[config.mk]
export PLATFORM = asap7
export DESIGN_NAME = gray_ptr_sync_rx
export DESIGN_NICKNAME = d
export VERILOG_FILES = /design/src/rtl/gray_ptr_sync_rx.sv
export SDC_FILE = /design/constraint.sdc
export NUM_CORES = 1
export LEC_CHECK = 0
export ABC_AREA = 1
export BUFFER_PORTS_ARGS = -buffer_cell BUFx2_ASAP7_75t_R
export CAP_MARGIN = 20
export CORE_MARGIN = 0.5
export CORE_UTILIZATION = 50
export CORNER = TC
export CTS_BUF_LIST = BUFx8_ASAP7_75t_R
export CTS_CLUSTER_SIZE = 25
export DETAILED_ROUTE_END_ITERATION = 16
export PLACE_DENSITY_LB_ADDON = 0.2
export SYNTH_ARGS = -nofsm -noshare
export SYNTH_HDL_FRONTEND = slang
export SYNTH_SLANG_ARGS = --single-unit
[constraint.sdc]
# times in ps, capacitances in fF
create_clock -name i_clk -period 430 [get_ports i_clk]
set_input_delay 86 -clock i_clk [delete_from_list [all_inputs] [get_ports i_clk]]
set_output_delay 86 -clock i_clk [all_outputs]
set_load 0.5 [all_outputs]
[src/rtl/gray_ptr_sync_rx.sv]
// -----------------------------------------------------------------------------
// gray_ptr_sync_rx
//
// Receiving end of a gray-coded pointer crossing into this clock domain.
// The incoming gray word is passed through a flip-flop synchronizer, decoded
// to binary, and compared with the previous decode. This produces a per-cycle
// delta and an advance flag. With the checker built, the block also flags any
// gray step that changes more than one bit. Typical use is on the read side
// of a clock-crossing FIFO or a status counter.
//
// Parameters
//   WIDTH        pointer width in bits (>= 2)
//   SYNC_STAGES  synchronizer depth in flip-flops (>= 2)
//
// Ports
//   i_clk         destination-domain clock
//   i_n_rst       asynchronous active-low reset
//   i_gray_in     gray pointer from the source domain (asynchronous)
//   i_clear       synchronous re-acquire; acts like reset, except that the
//                 synchronizer chain keeps its contents
//   o_gray_sync   last synchronizer stage (gray)
//   o_bin_out     registered binary decode of o_gray_sync
//   o_delta       (o_bin_out - previous o_bin_out) mod 2^WIDTH, registered
//   o_advance     1 for one cycle when o_delta != 0 (only while o_valid)
//   o_valid       o_bin_out / o_delta are meaningful
//   o_err         one-cycle pulse on an illegal (multi-bit) gray step
//   o_err_sticky  latched o_err; cleared only by i_n_rst or i_clear
//
// Build option
//   GRAY_PTR_RX_ERR_CHECK_EN
//     defined   : builds the previous-gray register and the multi-bit step
//                 checker. The FAULT state is reachable.
//     undefined : builds no checker. o_err and o_err_sticky are tied to 0,
//                 and the FSM has only ACQ and TRACK. All other timing is
//                 identical.
// -----------------------------------------------------------------------------
module gray_ptr_sync_rx #(
    parameter int WIDTH       = 4,
    parameter int SYNC_STAGES = 2
) (
    input  logic             i_clk,
    input  logic             i_n_rst,
    input  logic [WIDTH-1:0] i_gray_in,
    input  logic             i_clear,
    output logic [WIDTH-1:0] o_gray_sync,
    output logic [WIDTH-1:0] o_bin_out,
    output logic [WIDTH-1:0] o_delta,
    output logic             o_advance,
    output logic             o_valid,
    output logic             o_err,
    output logic             o_err_sticky
);

    // The acquisition counter must be able to hold SYNC_STAGES.
    localparam int                CNT_W    = $clog2(SYNC_STAGES + 1) + 1;
    localparam logic [CNT_W-1:0]  ACQ_LAST = CNT_W'(SYNC_STAGES);

    localparam logic [1:0] ST_ACQ   = 2'd0;
    localparam logic [1:0] ST_TRACK = 2'd1;
`ifdef GRAY_PTR_RX_ERR_CHECK_EN
    localparam logic [1:0] ST_FAULT = 2'd2;
`endif

    // Decode: b[W-1] = g[W-1]; b[i] = b[i+1] ^ g[i].
    function automatic logic [WIDTH-1:0] gray2bin(input logic [WIDTH-1:0] g);
        logic [WIDTH-1:0] b;
        b[WIDTH-1] = g[WIDTH-1];
        for (int i = WIDTH - 2; i >= 0; i--) begin
            b[i] = b[i+1] ^ g[i];
        end
        return b;
    endfunction

`ifdef GRAY_PTR_RX_ERR_CHECK_EN
    // Returns true when popcount(x) > 1. The expression x & (x-1) clears the
    // lowest set bit, so any bit left over means at least two bits were set.
    function automatic logic multi_bit(input logic [WIDTH-1:0] x);
        return |(x & (x - WIDTH'(1)));
    endfunction
`endif

    logic [WIDTH-1:0] r_sync_p0 [SYNC_STAGES];
    logic [WIDTH-1:0] r_bin_p1;
    logic [WIDTH-1:0] r_delta_p1;
    logic             r_adv_p1;
    logic [1:0]       r_state;
    logic [CNT_W-1:0] r_acq_cnt;

    logic [WIDTH-1:0] w_gray_sync;
    logic [WIDTH-1:0] w_bin_p0;
    logic [WIDTH-1:0] w_delta_p0;

    // ---- stage p0: synchronizer chain (plain shift; i_clear leaves it alone)
    always_ff @(posedge i_clk or negedge i_n_rst) begin
        if (!i_n_rst) begin
            for (int i = 0; i < SYNC_STAGES; i++) begin
                r_sync_p0[i] <= '0;
            end
        end else begin
            r_sync_p0[0] <= i_gray_in;
            for (int i = 1; i < SYNC_STAGES; i++) begin
                r_sync_p0[i] <= r_sync_p0[i-1];
            end
        end
    end

    assign w_gray_sync = r_sync_p0[SYNC_STAGES-1];
    assign w_bin_p0    = gray2bin(w_gray_sync);
    // Modulo subtraction, so a step from all-ones to 0 gives +1 and a
    // backwards step gives 2^WIDTH-1.
    assign w_delta_p0  = w_bin_p0 - r_bin_p1;

`ifdef GRAY_PTR_RX_ERR_CHECK_EN
    logic [WIDTH-1:0] r_prev_gray_p0;
    logic             r_err_p1;
    logic             r_err_sticky;
    logic             w_multi_p0;

    // Tracks gray_sync one cycle behind. It is not touched by i_clear,
    // because the checker is masked in ACQ anyway.
    always_ff @(posedge i_clk or negedge i_n_rst) begin
        if (!i_n_rst) begin
            r_prev_gray_p0 <= '0;
        end else begin
            r_prev_gray_p0 <= w_gray_sync;
        end
    end

    assign w_multi_p0 = multi_bit(w_gray_sync ^ r_prev_gray_p0);
`endif

    // ---- stage p1: decode, delta and the control FSM
    always_ff @(posedge i_clk or negedge i_n_rst) begin
        if (!i_n_rst) begin
            r_bin_p1     <= '0;
            r_delta_p1   <= '0;
            r_adv_p1     <= 1'b0;
            r_state      <= ST_ACQ;
            r_acq_cnt    <= '0;
`ifdef GRAY_PTR_RX_ERR_CHECK_EN
            r_err_p1     <= 1'b0;
            r_err_sticky <= 1'b0;
`endif
        end else if (i_clear) begin
            // When i_clear coincides with an illegal step, the clear takes
            // priority and no error is recorded.
            r_bin_p1     <= '0;
            r_delta_p1   <= '0;
            r_adv_p1     <= 1'b0;
            r_state      <= ST_ACQ;
            r_acq_cnt    <= '0;
`ifdef GRAY_PTR_RX_ERR_CHECK_EN
            r_err_p1     <= 1'b0;
            r_err_sticky <= 1'b0;
`endif
        end else begin
            r_bin_p1 <= w_bin_p0;
            case (r_state)
                ST_ACQ: begin
                    // Wait until the synchronizer has flushed and bin_out
                    // holds a real sample. The first sample never counts as
                    // a step.
                    r_delta_p1 <= '0;
                    r_adv_p1   <= 1'b0;
`ifdef GRAY_PTR_RX_ERR_CHECK_EN
                    r_err_p1   <= 1'b0;
`endif
                    if (r_acq_cnt == ACQ_LAST) begin
                        r_state <= ST_TRACK;
                    end else begin
                        r_acq_cnt <= r_acq_cnt + CNT_W'(1);
                    end
                end
                default: begin
                    // TRACK and FAULT decode identically. FAULT only keeps
                    // the sticky flag set until a clear or reset.
                    r_delta_p1 <= w_delta_p0;
                    r_adv_p1   <= |w_delta_p0;
`ifdef GRAY_PTR_RX_ERR_CHECK_EN
                    r_err_p1   <= w_multi_p0;
                    if (w_multi_p0) begin
                        r_err_sticky <= 1'b1;
                        r_state      <= ST_FAULT;
                    end
`endif
                end
            endcase
        end
    end

    assign o_gray_sync  = w_gray_sync;
    assign o_bin_out    = r_bin_p1;
    assign o_delta      = r_delta_p1;
    assign o_advance    = r_adv_p1;
    assign o_valid      = (r_state != ST_ACQ);
`ifdef GRAY_PTR_RX_ERR_CHECK_EN
    assign o_err        = r_err_p1;
    assign o_err_sticky = r_err_sticky;
`else
    assign o_err        = 1'b0;
    assign o_err_sticky = 1'b0;
`endif

endmodule

# --- Word level (Yosys, flattened, before mapping) ---
# Cells that the tools add are included.
# W data, S select, Z words.
classes:
  addsub: 2
  eq_ne: 2
  muxes: 11
  bitwise_logic: 3
  reduce_logical: 7
ops:
  columns: ["operator", "n"]
  rows:
  - ["$mux W4", 3]
  - ["$mux W3", 3]
  - ["$mux W2", 3]
  - ["$reduce_bool A2 Y1", 3]
  - ["$reduce_and A2 Y1", 2]
  - ["$reduce_or A4 Y1", 1]
  - ["$sub A4 B4 Y4", 1]
  - ["$add A3 B1 Y3 const B", 1]
  - ["$eq A3 B2 Y1 const B", 1]
  - ["$xor A1 B1 Y1", 3]
  - ["$logic_not A2 Y1", 1]
  - ["$mux W1", 2]
  - ["$ne A2 B2 Y1 const B", 1]
totals:
  reg_bits: 22
  input_bits: 7
  wordCells: 32

# --- Longest topological paths before layout ---
# Gate-level depths: netlist (run 1).
depth:
  word_depth: 7
  ltp_mapped: 10

# --- Least setup slack after synthesis (run 1) ---
# No wires, ideal clock.
synth_path:
  path_kind: "register -> register"
  from: "register r_sync_p0 (netlist bit o_gray_sync[3])"
  to: "register r_adv_p1, in the netlist o_advance"
  setup_ps: 22.3
  arrival_ps: 298.8
  t_required_ps: 407.7
  setup_slack_ps: 108.9
  stages_incl_launch_ff: 11
  synth_period_minus_slack_ps: 321.1
  cell_sequence: "DFFASRHQNx1 -> BUFx6f -> XOR2x2 -> NAND2x1 -> NAND3x1 -> AOI21x1 -> FAx1 -> XNOR2x2 -> NAND2x1 -> OAI21x1 -> NAND2x2"
synth_via:
  elab_chain_len: 7
synth_rtl:
  columns: ["element", "line_no", "text"]
  rows:
  - ["from (decl)", "82", "logic [WIDTH-1:0] r_sync_p0 [SYNC_STAGES];"]
  - ["from (signal, indexed assignment)", "102", "r_sync_p0[i] <= r_sync_p0[i-1];"]
  - ["$xor A1 B1 Y1 (3 in a row)", "69", "b[i] = b[i+1] ^ g[i];"]
  - ["$sub A4 B4 Y4 (*)", "111", "assign w_delta_p0 = w_bin_p0 - r_bin_p1;"]
  - ["$reduce_or A4 Y1 (*)", "178", "r_adv_p1 <= |w_delta_p0;"]
  - ["$mux W1 (*)", "158", "case (r_state)"]
  - ["$mux W1 (*)", "144", "end else if (i_clear) begin"]
  - ["to (signal assigned)", "178", null]
  - ["to (decl)", "85", "logic r_adv_p1;"]
# Every way passes the cells marked *; elsewhere a longest branch is shown, timed or not.
# A chain may end at the register's enable or synchronous reset.

# --- Worst setup path in the final report (run 1) ---
# Ends and elaborated chain as after synthesis.

==> metrics, run 1 <==
end-of-flow core utilization 0.642; clock latency reported for the late side of the worst-skew pair 45 ps; Seq/Total Area, Yosys 0.497; Power per Cell Area 6830 mW/mm^2; Worst Path Class, Setup reg2reg; M4 track demand over resource in global routing 0.0224; IR Drop Worst-Case VDD 0.00370 V; most repeated library cell on the critical path NAND2x1; clock period minus final worst setup slack 346 ps; arrival time at the worst endpoint 374 ps; number of buffers added for setup after CTS 0; final critical-path share of the clock period 0.806; Worst R2R Start o_gray_sync[3]; measured slew at the worst slew-check pin 92.8 ps; Starting Density 0.528; total standard cell area after synthesis 16.0 sq um; max_cap viols 0; number of cells traversed by the worst register-to-register path 9; setup repair after global routing missed its margin no; fraction of final layout cells with drive strength greater than 1 0.258; GRT Overall Usage 0.0700; Yosys warnings 1; final critical-path setup slack 83.6 ps; post-synthesis cell type count 24; fraction of post-synthesis cell area in the top cell type by area 0.497; total I/O pin count 23; most frequent cells in the layout INVx1, DFFASRHQNx1, TIEHIx1; worst setup skew after layout 1.83 ps; number of buffers between clock root and the deepest sink 2; standard cell with the maximum stage delay on the critical path DFFASRHQNx1; antenna diode count 0; total DRC errors in the routed layout 0; total iterations of the first detailed-routing run 2; maximum fanout count along the critical path 7; Max stage delay on crit path 86 ps; pin count of the biggest net entering global routing 22; number of global-route vias before repair 957; routability cong. 0.475; final-layout setup total negative slack 0 ps; H-tree depth 1; most crowded layer after global routing M2; Fin Hold WS 41.5 ps; Row Count 20; Hold Path Class in2reg; average vias per placed instance 4.95; slack of the worst reg-to-reg path 84 ps; critical path cell sequence XOR2x2 > NAND2x1 > NAND3x1 > AOI21x1 > FAx1 > XNOR2x2 > NAND2x1 > OAI21x1 > NAND2x2; wire length per cell after detailed routing 1.14 microns; M3 usage in global routing 0.136; number of clock sinks 21; DRC marker count from the first detailed-route iteration 37; Yosys reg bits 21; overall routed net length 218 microns; worst hold path stage count 1; worst-case headroom to the max-slew limit 0.710; number of hold buffers added after CTS 0; TritonCTS clock tree done; floorplan core area 30.3 sq um; worst reg2reg endpoint o_advance; post-layout net count 160; remaining global-route overflow 0; endpoint type of the worst setup path register; grt M2 use 0.156; average footprint of a synthesized cell 0.140 sq um; number of instances in the synthesized netlist 114; static power due to leakage 0.0115 uW; Max Clk Rate 2890 MHz; total of endpoints with negative setup slack in the final report 0; worst path required time 457 ps; largest cells by area after synthesis DFFASRHQNx1, INVx1, NOR2x1; vias 946; Hold Path End r_sync_p0[7]; clock root buffer BUFx8; origin of the worst min-delay path i_gray_in[3]; layout overhead on the synthesized area 21.7%; outcome finished clean; setup slack at placement 82.7 ps; HPWL reported at the end of detailed placement 176 microns; Buffers on Ports 20; Filler Cells Inserted 166; clock buffer count from CTS 3; Worst setup SP type register; count of instances resized after the clock tree is built 0; most frequent standard cell in the layout excluding fill and tap cells INVx1; die area 44.3 sq um; wire length of the first global-routing pass 380 microns; Die Ht 6.66 microns; Die Width 6.66 microns; Worst-path clk slew 16 ps; count of pins over their slew limit 0; ANT nets after route 0; number of endpoints with negative hold slack in the final report 0; leading area contributor after synthesis DFFASRHQNx1
-- registers in the layout, summed over array words and instances, names as in the netlist --
| signal | cells |
|---|---|
| o_advance | 1 |
| o_bin_out | 4 |
| o_delta | 4 |
| o_gray_sync | 4 |
| r_acq_cnt | 3 |
| r_state | 1 |
| r_sync_p0 | 4 |
-- layer usage --
| metal | wire length, microns | share of wire |
|---|---|---|
| M7 | 0 | 0 |
| M6 | 0 | 0 |
| M5 | 8 | 0.037 |
| M4 | 13 | 0.060 |
| M3 | 111 | 0.51 |
| M2 | 84 | 0.39 |
-- cell usage after synthesis (all sizes together) --
master,instances
NAND2,5
AO21,4
NOR3,1
XNOR2,2
FA,1
NAND3,1
AOI21,5
AND2,3
BUF,8
NOR2,11
INV,30
DFFASRHQN,21
AND3,4
TIELO,1
OA21,2
XOR2,6
OAI21,7
OR3,1
TIEHI,1
-- how the worst max path moves through the flow --
stage	from	end	slack, ps	cells past startpoint
5_1_grt	o_gray_sync[3]	o_advance	71	9
2_1_floorplan	o_gray_sync[3]	o_advance	109	10
4_1_cts	o_gray_sync[3]	o_advance	83	9
3_5_place_dp	o_gray_sync[3]	o_advance	83	9
3_3_place_gp	o_gray_sync[3]	o_advance	88	9
6_report	o_gray_sync[3]	o_advance	84	9
-- cell families (layout without fill, tap and decap cells) --
kind of cell               Yosys count  in the layout  synth area share
xor gates and xnor gates             8              8            0.0820
adders and majority gates            1              1            0.0128
and+or+nand+nor                     26             26             0.155
DFF                                 21             21             0.497
other                                2             23           0.00546
buffers and inverters               38             54             0.125
AOI/OAI and AO/OA                   18             18             0.123
-- per-stage QoR --
step           cell area, sq um  total power, uW  instances
2_1_floorplan              16.9             84.4        135
3_5_place_dp               18.9             90.9        187
3_3_place_gp               18.9             90.4        187
5_1_grt                    19.5              138        191
6_report                   19.5              133        191
4_1_cts                    19.5              134        191
-- worst max-delay path: cells and delay by family, from the launching register on --
| kind | cells | cell delay [ps] |
|---|---|---|
| simple gates | 4 | 71 |
| fa+ha+maj | 1 | 30 |
| xor+xnor | 2 | 103 |
| flops | 1 | 86 |
| compound gates | 2 | 36 |
-- cell type report --
type	count	area [sq um]	share of cell area
Sequential cell	21	7.96	0.409
Clock inverter	1	0.0583	0.00299
Tie cell	23	1.01	0.0516
Inverter	30	1.34	0.0689
Clock buffer	3	0.525	0.0269
Timing Repair Buffer	20	1.46	0.0749
Multi-Input combinational cell	53	5.96	0.306
Tap cell	40	1.17	0.0599
-- report_power, final --
part	switching, uW	internal (uW)
clock network	18.8	24.4
logic	20.9	16.9
registers	3.78	48.3
Note: power is estimated with default switching activity, not from simulation.
==> run 2: changes to the inputs <==
Settings changed: ABC_AREA 1 to 0.
Clock period 430 ps to 310 ps, I/O delays scaled along.
==> run 2 against run 1 <==
  * The flow now finishes with violations (setup timing)
  * Clock power grew 35%
  * Utilization increased by 2.0 points
  * Worst setup slack worse by 110 ps
  * First-iteration DRC count fell by 81%
  * Clock skew hardly changed
  * Combinational power grew 78%
  * Cell count shrank 2.1%
  * Register-to-register slack got worse by 110 ps
  * Sequential power up 56%
  * Critical endpoint unchanged
==> metrics, run 2 <==
Buffers on Ports 20; Starting Density 0.516; total iterations of the first detailed-routing run 2; antenna diode count 0; vias 940; total standard cell area after synthesis 15.2 sq um; overall routed net length 221 microns; static power due to leakage 0.0124 uW; critical path cell sequence XNOR2x1 > XNOR2x2 > XNOR2x2 > NOR2x1 > FAx1 > XNOR2x2 > XNOR2x2 > OA31x2 > OR4x1; die area 42.4 sq um; number of clock sinks 21; outcome finished, violations left; DRC marker count from the first detailed-route iteration 7; dominant delay contributor by cell family on the critical path XOR/XNOR gates; GRT Overall Usage 0.0712; average vias per placed instance 5.03; worst-case headroom to the max-slew limit 0.721; wire length per cell after detailed routing 1.18 microns; most frequent standard cell in the layout excluding fill and tap cells INVx1; Die Ht 6.51 microns; setup repair after global routing missed its margin yes; Yosys warnings 1; pin count of the biggest net entering global routing 22; maximum fanout count along the critical path 2; final critical-path setup slack -29.5 ps; most frequent cells in the layout INVx1, DFFASRHQNx1, TIEHIx1; count of pins over their slew limit 0; Hold Path Class in2reg; leading post-synthesis cells by instance count INVx1, DFFASRHQNx1, BUFx2, XNOR2x2, AND2x2; Row Count 20; arrival time at the worst endpoint 367 ps; max_cap viols 0; count of instances resized after the clock tree is built 0; Yosys reg bits 21; fraction of post-synthesis cell area in the top cell type by area 0.523; Post-synth ARST share 1.00; remaining global-route overflow 0; clock latency reported for the late side of the worst-skew pair 45 ps; number of hold buffers added after CTS 0; Max Clk Rate 2950 MHz; final critical-path share of the clock period 1.10; H-tree depth 1; HPWL reported at the end of detailed placement 179 microns; setup slack at placement -31.2 ps; Worst setup SP type register; endpoint type of the worst setup path register; average footprint of a synthesized cell 0.151 sq um; violations in the final reports setup timing; clock buffer count from CTS 3; layout overhead on the synthesized area 28.3%; standard cell with the maximum stage delay on the critical path DFFASRHQNx1; Power per Cell Area 10600 mW/mm^2; fraction of final layout cells with drive strength greater than 1 0.361; cell with the most instances after synthesis INVx1; Seq/Total Area, Yosys 0.523; worst setup skew after layout 1.81 ps; number of global-route vias before repair 943; clock root buffer BUFx8; prevailing post-synth register cell DFFASRHQNx1; TritonCTS clock tree done; most repeated library cell on the critical path XNOR2x2; Worst Path Class, Setup reg2reg; floorplan core area 29.5 sq um; routability cong. 0.474; number of buffers between clock root and the deepest sink 2; IR Drop Worst-Case VDD 0.00589 V; ANT nets after route 0; WP buf/inv 0; measured slew at the worst slew-check pin 89.3 ps; number of endpoints with negative hold slack in the final report 0; Die Width 6.51 microns; clock period minus final worst setup slack 339 ps; Max stage delay on crit path 64 ps; total of endpoints with negative setup slack in the final report 2; wire length of the first global-routing pass 373 microns; leading area contributor after synthesis DFFASRHQNx1; total I/O pin count 23; number of instances in the synthesized netlist 101; worst path required time 338 ps; final-layout setup total negative slack -35.1 ps; total DRC errors in the routed layout 0; Worst-path clk slew 16 ps; post-layout net count 156; post-synthesis cell type count 25; largest cells by area after synthesis DFFASRHQNx1, XNOR2x2, INVx1
-- run 2: cell types whose count changed in the layout (fill, tap and decap cells not counted), moves of 3 or more --
cell and delta:
OAI21x1 -7, AOI21x1 -3, NOR2x1 -7, OR3x1 +3
NAND2x1 -3, XNOR2x2 +5, BUFx3 +8, INVx2 -3
INVx1 -4, AND2x2 +3
-- run 2: kinds of logic (layout without fill, tap and decap cells) --
family          count (synthesis)  after routing  share of synthesized area
compound gates                 11             11                     0.0872
xor+xnor                       10             10                      0.106
fa+ha+maj                       1              1                     0.0134
buf+inv                        30             55                     0.0997
flops                          21             21                      0.523
other cells                     2             23                    0.00575
simple gates                   26             26                      0.164
-- run 2: cell type report --
class / instances / area [sq um]
fill: 178 / 9.94
sequential: 21 / 7.96
multi-input combinational: 48 / 5.64
timing repair buffer: 28 / 2.16
tap: 40 / 1.17
inverter: 23 / 1.01
tie: 23 / 1.01
clock buffer: 3 / 0.525
clock inverter: 1 / 0.0437
-- run 2: path summary, 6_finish.rpt --
kind                                startpoint             end  slack [ps]  cells after the start
worst max-delay path            o_gray_sync[2]       o_advance         -29                      9
worst min-delay path              i_gray_in[2]    r_sync_p0[6]          18                      1
worst max register to register  o_gray_sync[2]       o_advance         -29                      9
worst min register to register    r_sync_p0[5]  o_gray_sync[1]          47                      1
max in group asynchronous              i_n_rst    r_acq_cnt[2]         261                      1
min in group asynchronous              i_n_rst    o_bin_out[3]          28                      1
-- run 2: metal layers --
metal / GRT usage / wire length, microns / part of all wire / vias up
M3: 0.174 / 134 / 0.61 / 45
M4: 0.0210 / 16 / 0.072 / 16
M1: - / - / - / 368
M2: 0.120 / 61 / 0.28 / 511
M6: 0 / 0 / 0 / 0
M5: 0.0288 / 8 / 0.036 / 0
M7: 0 / 0 / 0 / -
-- run 2: per-stage QoR --
step	total power [uW]	cell area, sq um	utilization	hold WS, ps	cells
after CTS	207	19.4	0.659	17.8	186
after global routing	214	19.5	0.662	16.3	187
final	207	19.5	0.662	17.6	187
after floorplan	133	16.1	-	40.8	122
after global placement	147	18.9	0.640	46.7	182
after detailed placement	149	18.9	0.640	47.7	182
-- run 2: repair_timing --
action / in CTS / in global routing
setup endpoints to repair: 2 / 2
pin swaps: 6 / 0
setup buffers: 0 / 1
-- run 2: report_power, final --
group | switching (uW) | total, uW | internal [uW]
Sequential | 8.23 | 81.2 | 73.0
Combinational | 30.7 | 67.3 | 36.6
Clock | 24.5 | 58.1 | 33.6
Total | 63.4 | 207 | 143
==> run 3: changes to the inputs <==
Settings changed: REMOVE_ABC_BUFFERS set to 1.
==> run 3 against run 2 <==
  * The run still ends with setup timing unresolved
  * Hold slack better by 0.28 ps
  * Clock-buffer cell count stayed put
  * First-iteration DRC count is 43% higher
  * Sequential power hardly changed
  * Sequential cell count stayed put
  * Non-clock buffer count is 1 lower
  * Combinational power is 2% lower
  * Clock skew hardly changed
  * Maximum frequency is 0.63% lower
  * Cell count is 0.53% lower
  * Critical endpoint unchanged
  * Largest cell class unchanged
==> metrics, run 3 (same netlist as run 2, synthesis figures left out) <==
worst setup skew after layout 1.83 ps; remaining global-route overflow 0; M2 Routed Length 64 microns; crit path from o_gray_sync[3]; setup repair after global routing missed its margin yes; HPWL reported at the end of detailed placement 175 microns; number of buffers between clock root and the deepest sink 2; most frequent standard cell in the layout excluding fill and tap cells INVx1; Worst Path Class, Setup reg2reg; TritonCTS clock tree done; number of instances in the placed design 182; Max stage delay on crit path 64 ps; Starting Density 0.516; area of all placed cells without fillers 19.4 sq um; standard cell with the maximum stage delay on the critical path DFFASRHQNx1; final critical-path share of the clock period 1.10; wire length per cell after detailed routing 1.13 microns; WP buf/inv 0; dominant delay contributor by cell family on the critical path XOR/XNOR gates; antenna diode count 0; pin count of the biggest net entering global routing 22; most frequent cells in the layout INVx1, DFFASRHQNx1, TIEHIx1; count of pins over their slew limit 0; Die Width 6.51 microns; number of buffers added for setup after CTS 0; arrival time at the worst endpoint 381 ps; total placed instance area 18.9 sq um; average vias per placed instance 4.98; final critical-path setup slack -31.6 ps; total I/O pin count 23; violations in the final reports setup timing; overall routed net length 211 microns; fraction of final layout cells with drive strength greater than 1 0.356; post-layout net count 155; critical path cell sequence XNOR2x1 > XNOR2x2 > XNOR2x2 > NOR2x1 > FAx1 > XNOR2x2 > XNOR2x2 > OA31x2 > OR4x1; clock root buffer BUFx8; worst-case headroom to the max-slew limit 0.714; die area 42.4 sq um; number of clock sinks 21; top metal layer carrying routed signals M5; Power per Cell Area 10500 mW/mm^2; Fin Hold WS 17.9 ps; routability cong. 0.474; Die Ht 6.51 microns; IR Drop Worst-Case VDD 0.00606 V; total of endpoints with negative setup slack in the final report 2; DR WL M3 125 microns; wire length of the first global-routing pass 369 microns; most repeated library cell on the critical path XNOR2x2; maximum fanout count along the critical path 2; max_cap viols 0; Total Power 205 uW; fin cells 186; Worst setup SP type register; static power due to leakage 0.0123 uW; Worst R2R Start o_gray_sync[3]; number of global-route vias before repair 937; DRC marker count from the first detailed-route iteration 10; ANT nets after route 0; number of hold buffers added after CTS 0; clock buffer count from CTS 3; Max Clk Rate 2930 MHz; Buffers on Ports 20; Worst-path clk slew 15 ps; amount of wire on M4 after detailed routing 14 microns; Row Count 20; layout overhead on the synthesized area 27.7%; measured slew at the worst slew-check pin 91.6 ps; clock period minus final worst setup slack 342 ps; origin of the worst min-delay path i_gray_in[1]; total iterations of the first detailed-routing run 2; endpoint type of the worst setup path register; outcome finished, violations left; GRT Overall Usage 0.0697; vias 927; floorplan core area 29.5 sq um; total DRC errors in the routed layout 0; number of endpoints with negative hold slack in the final report 0; final-layout setup total negative slack -39.6 ps; Hold Path Class in2reg; clock latency reported for the late side of the worst-skew pair 45 ps; H-tree depth 1; worst path required time 349 ps
==> run 3: cell count changes in the layout (fill, tap and decap cells not counted), sizes merged <==
cell,delta
BUF,-1
==> run 3: final timing paths <==
path	endpoint	slack, ps	cells after the start
worst min register to register	o_gray_sync[1]	47	1
max in group asynchronous	o_bin_out[0]	261	1
worst max register to register	o_advance	-32	9
min in group asynchronous	o_delta[2]	28	1
worst max-delay path	o_advance	-32	9
worst min-delay path	r_sync_p0[5]	18	1
==> run 3: metal layers <==
metal,track usage,vias to the layer above
M7,0,-
M6,0,0
M5,0.0268,0
M4,0.0190,13
M3,0.172,43
M2,0.118,505
M1,-,366
==> run 3: repair_timing <==
item / 4_1_cts / 5_1_grt
cloned: 0 / 0
setup endpoints to repair: 2 / 2
resized for setup: 0 / 0
pin swaps: 7 / 0
==> run 3: through the flow <==
stage | utilization | setup slack [ps]
after detailed placement | 0.640 | -38.4
after floorplan | - | -71.4
after global placement | 0.640 | -33.5
after CTS | 0.659 | -33.0
final | 0.659 | -31.6
after global routing | 0.659 | -39.4
==> run 3: cell type report <==
class | count | area [sq um]
tap | 40 | 1.17
inverter | 23 | 1.01
fill | 146 | 10.0
multi-input combinational | 48 | 5.64
timing repair buffer | 27 | 2.07
clock buffer | 3 | 0.525
sequential | 21 | 7.96
tie | 23 | 1.01
clock inverter | 1 | 0.0437
==> run 3: power by group <==
group          leakage [uW]  switching, uW  internal [uW]
Combinational       0.00815           30.2           35.7
Sequential          0.00342           8.18           73.0
Clock              0.000742           24.1           33.6
